<file path="src/rtl/clk_div_pkg.sv">
// Shared constants for the run-time clock-enable divider controller.
package clk_div_pkg;

  // Default counter/divisor width and the divisor loaded at reset.
  localparam int DIV_CNT_W   = 4;
  localparam int DIV_DEFAULT = 10;

  // Smallest divisor that still yields a real period (one high, one low).
  localparam int MIN_DIV     = 2;

  // clk_out is high while count < divisor >> HALF_SHIFT.
  localparam int HALF_SHIFT  = 1;

endpackage

</file>
<file path="src/rtl/clk_div_ctrl.sv">
// Clock-enable divider with a glitch-free divisor change handshake.
// A new divisor is only applied on a period boundary (or at once while
// parked), so downstream logic never sees a runt period.
module clk_div_ctrl
  import clk_div_pkg::*;
#(
  parameter int CNT_W       = DIV_CNT_W,
  parameter int DEFAULT_DIV = DIV_DEFAULT
) (
  input  logic             clk,
  input  logic             rst_n,
  input  logic             run,
  input  logic             div_req,
  input  logic [CNT_W-1:0] div_val,
  output logic             div_ack,
  output logic             div_err,
  output logic             busy,
  output logic [CNT_W-1:0] cur_div,
  output logic             clk_en,
  output logic             clk_out
);

  localparam logic [CNT_W-1:0] ONE     = CNT_W'(1);
  localparam logic [CNT_W-1:0] DIV_RST = CNT_W'(DEFAULT_DIV);
  localparam logic [CNT_W-1:0] DIV_MIN = CNT_W'(MIN_DIV);

  logic [CNT_W-1:0] count_reg,    count_next;
  logic [CNT_W-1:0] cur_div_reg,  cur_div_next;
  logic [CNT_W-1:0] pend_div_reg, pend_div_next;
  logic             busy_reg,     busy_next;
  logic             ack_reg,      ack_next;
  logic             err_reg,      err_next;
  logic             clk_en_reg,   clk_en_next;
  logic             clk_out_reg,  clk_out_next;

  // Shared decision terms: wrap drives the counter, the outputs and the
  // moment a pending divisor may take effect.
  logic             wrap;
  logic             capture;
  logic             reject;
  logic             apply;
  logic [CNT_W-1:0] div_eff;

  // Next-state logic for counter, request capture/apply and output strobes.
  always_comb begin
    count_next    = count_reg;
    cur_div_next  = cur_div_reg;
    pend_div_next = pend_div_reg;
    busy_next     = busy_reg;
    ack_next      = 1'b0;
    err_next      = 1'b0;
    clk_en_next   = 1'b0;
    clk_out_next  = 1'b0;

    wrap    = (count_reg == (cur_div_reg - ONE));
    // A request is ignored while one is pending and in the ack cycle.
    capture = div_req && !busy_reg && !ack_reg;
    reject  = capture && (div_val < DIV_MIN);
    // Apply only needs busy_reg, so it can never coincide with a capture.
    apply   = busy_reg && (!run || wrap);
    div_eff = apply ? pend_div_reg : cur_div_reg;

    if (apply) begin
      cur_div_next = pend_div_reg;
      busy_next    = 1'b0;
      ack_next     = 1'b1;
    end else if (reject) begin
      ack_next = 1'b1;
      err_next = 1'b1;
    end else if (capture) begin
      pend_div_next = div_val;
      busy_next     = 1'b1;
    end

    if (run) begin
      count_next   = wrap ? '0 : (count_reg + ONE);
      clk_en_next  = wrap;
      clk_out_next = (count_next < (div_eff >> HALF_SHIFT));
    end else begin
      // Park just before the wrap so a restart begins a full period.
      count_next = div_eff - ONE;
    end
  end

  // State registers with asynchronous active-low reset.
  always_ff @(posedge clk or negedge rst_n) begin
    if (!rst_n) begin
      count_reg    <= DIV_RST - ONE;
      cur_div_reg  <= DIV_RST;
      pend_div_reg <= DIV_RST;
      busy_reg     <= 1'b0;
      ack_reg      <= 1'b0;
      err_reg      <= 1'b0;
      clk_en_reg   <= 1'b0;
      clk_out_reg  <= 1'b0;
    end else begin
      count_reg    <= count_next;
      cur_div_reg  <= cur_div_next;
      pend_div_reg <= pend_div_next;
      busy_reg     <= busy_next;
      ack_reg      <= ack_next;
      err_reg      <= err_next;
      clk_en_reg   <= clk_en_next;
      clk_out_reg  <= clk_out_next;
    end
  end

  assign div_ack = ack_reg;
  assign div_err = err_reg;
  assign busy    = busy_reg;
  assign cur_div = cur_div_reg;
  assign clk_en  = clk_en_reg;
  assign clk_out = clk_out_reg;

endmodule

</file>
<file path="config.mk">
export PLATFORM = asap7
export DESIGN_NAME = clk_div_ctrl
export DESIGN_NICKNAME = d
export VERILOG_FILES = /design/src/rtl/clk_div_pkg.sv /design/src/rtl/clk_div_ctrl.sv
export SDC_FILE = /design/constraint.sdc
export NUM_CORES = 1
export LEC_CHECK = 0
export BUFFER_PORTS_ARGS = -buffer_cell BUFx4_ASAP7_75t_R
export CORE_MARGIN = 1.2
export CORE_UTILIZATION = 45
export CORNER = WC
export DETAILED_ROUTE_END_ITERATION = 8
export GPL_TIMING_DRIVEN = 0
export PLACE_DENSITY = 0.67
export SYNTH_ARGS = -nofsm -noshare
export SYNTH_HDL_FRONTEND = slang
export SYNTH_SLANG_ARGS = --single-unit
</file>
<file path="constraint.sdc">
# times in ps, capacitances in fF
create_clock -name clk -period 943 [get_ports clk]
set_input_delay 47.15 -clock clk [delete_from_list [all_inputs] [get_ports clk]]
set_output_delay 47.15 -clock clk [all_outputs]
set_load 10 [all_outputs]
</file>
==> results of run 1 <==
timing repair:
action | in CTS | in global routing
resized for setup | 0 | 0
hold buffers | 1 | 1
endpoints found under the hold margin | 17 | 2
setup buffers | 0 | 0
Yosys cell counts:
master	count	area [um2]
XOR2x2	4	0.642
OA21x2	3	0.306
BUFx3	1	0.0875
NOR2x1	4	0.350
XNOR2x1	4	0.700
AO21x1	7	0.612
OR2x2	1	0.0875
INVx1	16	0.700
TIEHIx1	1	0.0437
AND2x2	5	0.437
AOI21x1	2	0.233
DFFASRHQNx1	17	6.44
OA211x2	8	0.933
BUFx4	1	0.102
AND3x1	4	0.350
AOI211x1	1	0.175
AO21x2	1	0.102
AO22x1	2	0.262
BUFx2	1	0.0729
XNOR2x2	3	0.481
OAI21x1	4	0.467
OR3x1	4	0.350
INVx2	3	0.175
NAND2x1	5	0.437
OAI22x1	1	0.146
NOR3x1	1	0.160
BUFx6f	2	0.292
metal layers:
metal / part of all wire / track usage / vias up
M1: - / - / 393
M2: 0.36 / 0.0973 / 550
M3: 0.55 / 0.117 / 28
M4: 0.063 / 0.0213 / 12
M5: 0.032 / 0.0196 / 0
M6: 0 / 0 / 0
M7: 0 / 0 / -
power breakdown:
group	switching (mW)	internal [mW]	total, mW
Sequential	0.00763	0.0272	0.0348
Clock	0.00513	0.00336	0.00849
Combinational	0.0414	0.0378	0.0794
area by class of cell:
| cell class | count | area [um2] | share of cell area |
|---|---|---|---|
| tie | 17 | 0.744 | 0.0392 |
| tap | 40 | 1.17 | 0.0614 |
| buffer | 5 | 0.554 | 0.0292 |
| timing repair buffer | 17 | 1.68 | 0.0883 |
| sequential | 17 | 6.44 | 0.339 |
| multi-input combinational | 64 | 7.23 | 0.381 |
| inverter | 19 | 0.875 | 0.0461 |
| clock buffer | 4 | 0.292 | 0.0154 |
worst min path at each step:
| stage | start | end | slack (ps) | cells after the start |
|---|---|---|---|---|
| 4_1_cts | run | count_reg[3]$_DFF_PN1_ | 2 | 2 |
| 5_1_grt | rst_n | pend_div_reg[0]$_DFFE_PN0P_ | 0.9 | 2 |
| 3_3_place_gp | rst_n | pend_div_reg[0]$_DFFE_PN0P_ | 64 | 1 |
| 3_5_place_dp | rst_n | pend_div_reg[0]$_DFFE_PN0P_ | 64 | 1 |
| 6_report | rst_n | pend_div_reg[0]$_DFFE_PN0P_ | 4 | 2 |
| 2_1_floorplan | rst_n | count_reg[0]$_DFF_PN1_ | 4 | 0 |
cells by family after synthesis:
kind of cell / count (synthesis) / synth area share
AOI/OAI and AO/OA: 29 / 0.214
xor gates and xnor gates: 11 / 0.120
buffers and inverters: 24 / 0.0943
DFF: 17 / 0.425
other: 1 / 0.00289
and+or+nand+nor: 24 / 0.143
metrics by stage:
step / hold WS, ps / utilization / std cells
floorplan: 4.31 / - / 122
global placement: 63.6 / 0.600 / 177
detailed placement: 63.8 / 0.600 / 177
CTS: 1.72 / 0.612 / 182
global route: 0.926 / 0.614 / 183
finish: 4.30 / 0.614 / 183
critical path, stage by stage, from the launching register on:
cell	delay, ps
DFFASRHQNx1	132
AND2x2	58
XNOR2x1	31
OA211x2	68
BUFx6f	40
OA211x2	49
AO21x1	41
AOI211x1	24
OA211x2	45
BUFx6f	23
==> flow_summary.ini, run 1 <==
[outcome]
status = finished, final reports clean

[clock_network]
cts_sinks = 17
cts-buffers-inserted = 3
path_clk_slew_ps = 46
clockBufferDepth = 2
cts_tree = done
clockRootBuffer = BUFx2
clk_latency_ps = 66
htree_levels = 1

[job]
drv_cap = 0

[synth]
yosys_register_bits = 17
syn-cell-area_um2 = 15.1
syn-instance-count = 106
yosysSeqAreaShare = 0.425
yosysWarnings = 1
synth_cell_types = 27
syn_avg_cell_area_um2 = 0.143

[routing]
viasPerCell = 5.37
wirelength_um = 253
dr_wl_m3_um = 138
wl_m4_um = 16
dr.pass1.iters = 2
drt_iter0_drc = 12
ant_nets = 0
wl_per_cell_um = 1.38
wl_m2_um = 90
num_vias = 983
drc = 0

[worst_hold_path]
hold_class = input port to asynchronous set/reset pin

[grt]
grt_pass1_vias = 1065
grt_pass1_wl_um = 455
grt.total_usage = 0.0525
grt_max_degree = 18
grt_remaining_overflow = 0

[sta]
tightest_slew_ps = 114
tns_ps = 0
finalHoldViolCount = 0
finalCritPeriodShare = 0.572
rsz0062_at_grt = no
timing.final.ws_setup_ps = 403
relSlewSlack = 0.643
skew_ps = 5.38
finalSetupViolCount = 0
final-max-slew-violation-count = 0
fmax_mhz = 1850
fin_crit_ps = 540

[worst_setup_path]
reg2reg_to = clk_out$_DFF_PN0_
cp-start-kind = flop
crit_type = flop to flop
rr_worst_depth = 9
cp.required_ps = 983
reg2reg_from = cur_div[1]$_DFF_PN1_
critPathLaunch = cur_div[1]$_DFF_PN1_
cp.arrival_ps = 580
cp-end-kind = flop
rrSetupSlack_ps = 403
cp_max_fo = 10
endpoint = clk_out$_DFF_PN0_

[die]
coreArea_um2 = 30.9
initial_core_util = 0.490
die_y_um = 8.20
dieArea_um2 = 67.3
rows = 20
ios = 17
fp.dieW_um = 8.20

[placement]
io_buffer_count = 15
dp_hpwl_um = 207
place_ws_ps = 412
gp_congestion = 0.456
dpl-instance-area_um2 = 18.5

[cells_and_area]
fin_area_um2 = 19.0
fin_nets = 152
mostFrequentLayoutCells = DFFASRHQNx1, TIEHIx1, INVx1, BUFx4, OA211x2
area_delta_synth_final_pct = 25.3
num-fill-cells = 182
drive_above_1_share = 0.378
diodes = 0

[power_and_ir_drop]
peakVddDrop_uv = 3600
pwr_density_cell_nw_per_um2 = 6460
leakagePower_nw = 185
p_total_uw = 123
Note: power is estimated with default switching activity, not from simulation.
==> run 2: changes to the inputs <==
- clock period: 943 -> 560 ps (I/O delays scaled with it)
==> run 2 against run 1 <==
First-iteration DRC count shrank 50%. Hold slack improved by 2.2 ps. Global-route usage increased by 0.17 points.
==> flow_summary.ini, run 2 (same netlist as run 1, synthesis figures left out) <==
[die]
ios = 17
initial_core_util = 0.490
rows = 20
dieArea_um2 = 67.3
fp.dieW_um = 8.20
die_y_um = 8.20
coreArea_um2 = 30.9

[clock_network]
clockRootBuffer = BUFx2
clockBufferDepth = 2
clk_latency_ps = 65
cts_sinks = 17
htree_levels = 1
cts-buffers-inserted = 3
cts_setup_buffers = 0
cts_tree = done
path_clk_slew_ps = 46
cts_resized = 0

[worst_setup_path]
cp_slowest_cell = DFFASRHQNx1
cp.required_ps = 600
cp-end-kind = flop
slowest_delay_ps = 132
cp_max_fo = 10
crit_type = flop to flop
cp.arrival_ps = 580
crit_chain = AND2x2 -> XNOR2x1 -> OA211x2 -> BUFx6f -> OA211x2 -> AO21x1 -> AOI211x1 -> OA211x2 -> BUFx6f
cp-start-kind = flop
cpMostUsedCell = OA211x2

[sta]
rsz0062_at_grt = no
relSlewSlack = 0.604
final-max-slew-violation-count = 0
timing.final.ws_setup_ps = 20.4
fmax_mhz = 1850
finalSetupViolCount = 0
finalCritPeriodShare = 0.964
fin_hold_ws_ps = 6.50
skew_ps = 5.37
tightest_slew_ps = 127
tns_ps = 0
finalHoldViolCount = 0
fin_crit_ps = 540

[routing]
num_vias = 1010
wirelength_um = 259
drc = 0
viasPerCell = 5.37
wl_per_cell_um = 1.38
dr.pass1.iters = 2
drt_iter0_drc = 6
ant_nets = 0

[cells_and_area]
diodes = 0
area_delta_synth_final_pct = 27.7
mostFrequentLayoutCells = DFFASRHQNx1, TIEHIx1, INVx1, BUFx4, BUFx2
fin_nets = 157
finish.utilization = 0.626
instances_no_fill = 188
drive_above_1_share = 0.399
fin_area_um2 = 19.3

[power_and_ir_drop]
pwr_density_cell_nw_per_um2 = 10700
p_total_uw = 207
leakagePower_nw = 189
peakVddDrop_uv = 6060

[outcome]
status = finished, final reports clean

[placement]
gp_congestion = 0.456
place_ws_ps = 29.2
io_buffer_count = 15
dpl-instance-area_um2 = 18.5
dp_hpwl_um = 207
post-place-cells = 177

[grt]
grt_max_degree = 18
grt_remaining_overflow = 0
grt.total_usage = 0.0543
grt_pass1_wl_um = 470
grt_pass1_vias = 1095

[worst_hold_path]
hold_class = input port to flop

[job]
drv_cap = 0
## run 2: changes by cell type in the layout (fill, tap and decap cells not counted), sizes merged
cell / before / now
BUF: 26 / 31
## run 2: area by class of cell
type | count | area, um2
buffer | 5 | 0.554
clock buffer | 4 | 0.292
fill | 181 | 11.6
inverter | 19 | 0.875
multi-input combinational | 64 | 7.23
sequential | 17 | 6.44
tap | 40 | 1.17
tie | 17 | 0.744
timing repair buffer | 22 | 2.04
## run 2: power breakdown
group	switching (mW)	internal, mW
Sequential	0.0128	0.0457
Clock	0.00865	0.00566
Combinational	0.0699	0.0640
Total	0.0914	0.115
## run 2: path summary, 6_finish.rpt
| path | from | end | slack (ps) | depth (start not counted) |
|---|---|---|---|---|
| setup / recovery | cur_div[1]$_DFF_PN1_ | clk_out$_DFF_PN0_ | 20 | 9 |
| hold / removal | run | count_reg[0]$_DFF_PN1_ | 6 | 3 |
| setup reg to reg | cur_div[1]$_DFF_PN1_ | clk_out$_DFF_PN0_ | 20 | 9 |
| hold reg to reg | busy$_DFFE_PN0P_ | busy$_DFFE_PN0P_ | 94 | 1 |
| max in group asynchronous | rst_n | cur_div[3]$_DFF_PN1_ | 463 | 3 |
| min in group asynchronous | rst_n | pend_div_reg[2]$_DFFE_PN0P_ | 23 | 3 |
## run 2: worst max-delay path, delay by kind of cell (launching register included)
kind	cells	cell delay, ps
compound gates	5	228
flops	1	132
buf+inv	2	63
simple gates	1	58
xor+xnor	1	31
## run 2: what timing repair did
item | 4_1_cts | 5_1_grt
endpoints found under the setup margin | 0 | 0
hold buffers | 7 | 0
endpoints found under the hold margin | 23 | 0
## run 2: per-layer routing
metal / track usage / up-vias / routed length [um]
M7: 0 / - / 0
M6: 0 / 0 / 0
M5: 0.0196 / 0 / 9
M4: 0.0213 / 12 / 15
M3: 0.124 / 28 / 142
M2: 0.0978 / 568 / 91
M1: - / 402 / -
==> run 3: changes to the inputs <==
- BUFFER_PORTS_ARGS: -buffer_cell BUFx4_ASAP7_75t_R -> -buffer_cell BUFx2_ASAP7_75t_R
- CTS_CLUSTER_SIZE: unset -> 30
- GPL_TIMING_DRIVEN: 0 -> unset
==> run 3 against run 2 <==
Power decreased by 5.3%. Die area is the same. Utilization is 2.5 points lower. Clock skew is 1.2 ps higher. Clock power about the same. Largest cell class unchanged. Combinational power fell by 9.7%. Largest power group unchanged. Fmax rose by 2.7%. Flip-flop and latch count unchanged. Cell count decreased by 1.1%. Global-route usage down 0.21 points. Sequential power up 3%. Non-clock buffer count is 2 lower.
==> flow_summary.ini, run 3 (same netlist as run 1, synthesis figures left out) <==
[routing]
dr.pass1.iters = 2
num_vias = 1023
wirelength_um = 262
wl_per_cell_um = 1.41
wl_m2_um = 98
viasPerCell = 5.50
highest_layer = M5
wl_m4_um = 21
ant_nets = 0
drc = 0
drt_iter0_drc = 17
dr_wl_m3_um = 134

[die]
initial_core_util = 0.490
die_y_um = 8.20
ios = 17
rows = 20
fp.dieW_um = 8.20
dieArea_um2 = 67.3
coreArea_um2 = 30.9

[cells_and_area]
area_delta_synth_final_pct = 22.6
fin_area_um2 = 18.6
mostFrequentLayoutCells = BUFx2, DFFASRHQNx1, TIEHIx1
diodes = 0
drive_above_1_share = 0.390
seqCellArea_um2 = 6.44
num-fill-cells = 195
finish.utilization = 0.601
final_common_cell = BUFx2
multi_input_area_um2 = 7.23
fin_nets = 155

[worst_setup_path]
cp.required_ps = 596
cp-end-kind = flop
cp_max_fo = 10
rr_worst_depth = 7
reg2reg_from = cur_div[1]$_DFF_PN1_
cp-start-kind = flop
rrSetupSlack_ps = 34
crit_type = flop to flop
reg2reg_to = count_reg[3]$_DFF_PN1_
cp.arrival_ps = 562

[job]
drv_cap = 0

[placement]
io_buffer_count = 16
place_ws_ps = 42.5
dp_hpwl_um = 201
gp_congestion = 0.467
dpl-instance-area_um2 = 17.7

[sta]
finalSetupViolCount = 0
finalCritPeriodShare = 0.939
fin_crit_ps = 526
timing.final.ws_setup_ps = 34.4
final-max-slew-violation-count = 0
rsz0062_at_grt = no
tightest_slew_ps = 116
finalHoldViolCount = 0
relSlewSlack = 0.636
skew_ps = 6.55
tns_ps = 0
fmax_mhz = 1900

[grt]
grt_remaining_overflow = 0
grt_max_degree = 12
grt.total_usage = 0.0522
grt_pass1_vias = 966
grt_pass1_wl_um = 445

[clock_network]
cts_sinks = 17
cts_resized = 0
cts-buffers-inserted = 3
cts_tree = done
cts_hold_buf = 8
clk_latency_ps = 66
htree_levels = 1
cts_setup_buffers = 0
clockBufferDepth = 2
path_clk_slew_ps = 47
clockRootBuffer = BUFx2

[power_and_ir_drop]
leakagePower_nw = 165
p_total_uw = 196
pwr-share-comb = 0.618
pwr-share-seq = 0.309
power.internal_uw = 106
peakVddDrop_uv = 5310
pwr_density_cell_nw_per_um2 = 10600
switching_share = 0.459
p_switching_uw = 90.0
p_clk_frac = 0.073

[worst_hold_path]
hold_class = input port to asynchronous set/reset pin

[outcome]
status = finished, final reports clean
==> run 3: layer usage <==
metal,vias up,GRT usage
M6,0,0
M4,11,0.0201
M1,399,-
M7,-,0
M5,0,0.0170
M3,47,0.110
M2,566,0.107
==> run 3: power by group through the flow <==
stage,combinational [mW],sequential [mW],clock (mW)
2_1_floorplan,0.115,0.0577,0
3_3_place_gp,0.121,0.0612,0
3_5_place_dp,0.121,0.0616,0
4_1_cts,0.122,0.0607,0.0145
5_1_grt,0.127,0.0618,0.0154
6_report,0.121,0.0605,0.0143
==> run 3: stage by stage <==
stage	hold WS (ps)	cells
6_report	2.09	186
5_1_grt	0.866	186
4_1_cts	3.25	186
3_5_place_dp	54.3	174
3_3_place_gp	53.8	174
2_1_floorplan	-14.8	122
==> run 3: how the worst max path moves through the flow <==
stage / start / depth (start not counted) / end / slack, ps
3_3_place_gp: cur_div[1]$_DFF_PN1_ / 7 / count_reg[3]$_DFF_PN1_ / 55
3_5_place_dp: cur_div[1]$_DFF_PN1_ / 7 / count_reg[3]$_DFF_PN1_ / 42
6_report: cur_div[1]$_DFF_PN1_ / 7 / count_reg[3]$_DFF_PN1_ / 34
4_1_cts: cur_div[1]$_DFF_PN1_ / 7 / count_reg[3]$_DFF_PN1_ / 39
5_1_grt: cur_div[1]$_DFF_PN1_ / 7 / count_reg[3]$_DFF_PN1_ / 15
2_1_floorplan: cur_div[0]$_DFF_PN0_ / 9 / clk_out$_DFF_PN0_ / 42
==> run 3: area by class of cell <==
| type | count | area share |
|---|---|---|
| tap | 40 | 0.0628 |
| sequential | 17 | 0.347 |
| clock buffer | 4 | 0.0157 |
| inverter | 19 | 0.0471 |
| timing repair buffer | 25 | 0.0981 |
| multi-input combinational | 64 | 0.389 |
| tie | 17 | 0.0400 |
==> run 3: worst max-delay path: stages (launching register included) <==
cell	delay (ps)
DFFASRHQNx1	132
AND2x2	57
XNOR2x1	30
OA211x2	73
OAI21x1	66
AO21x1	67
XOR2x2	51
OAI21x1	17
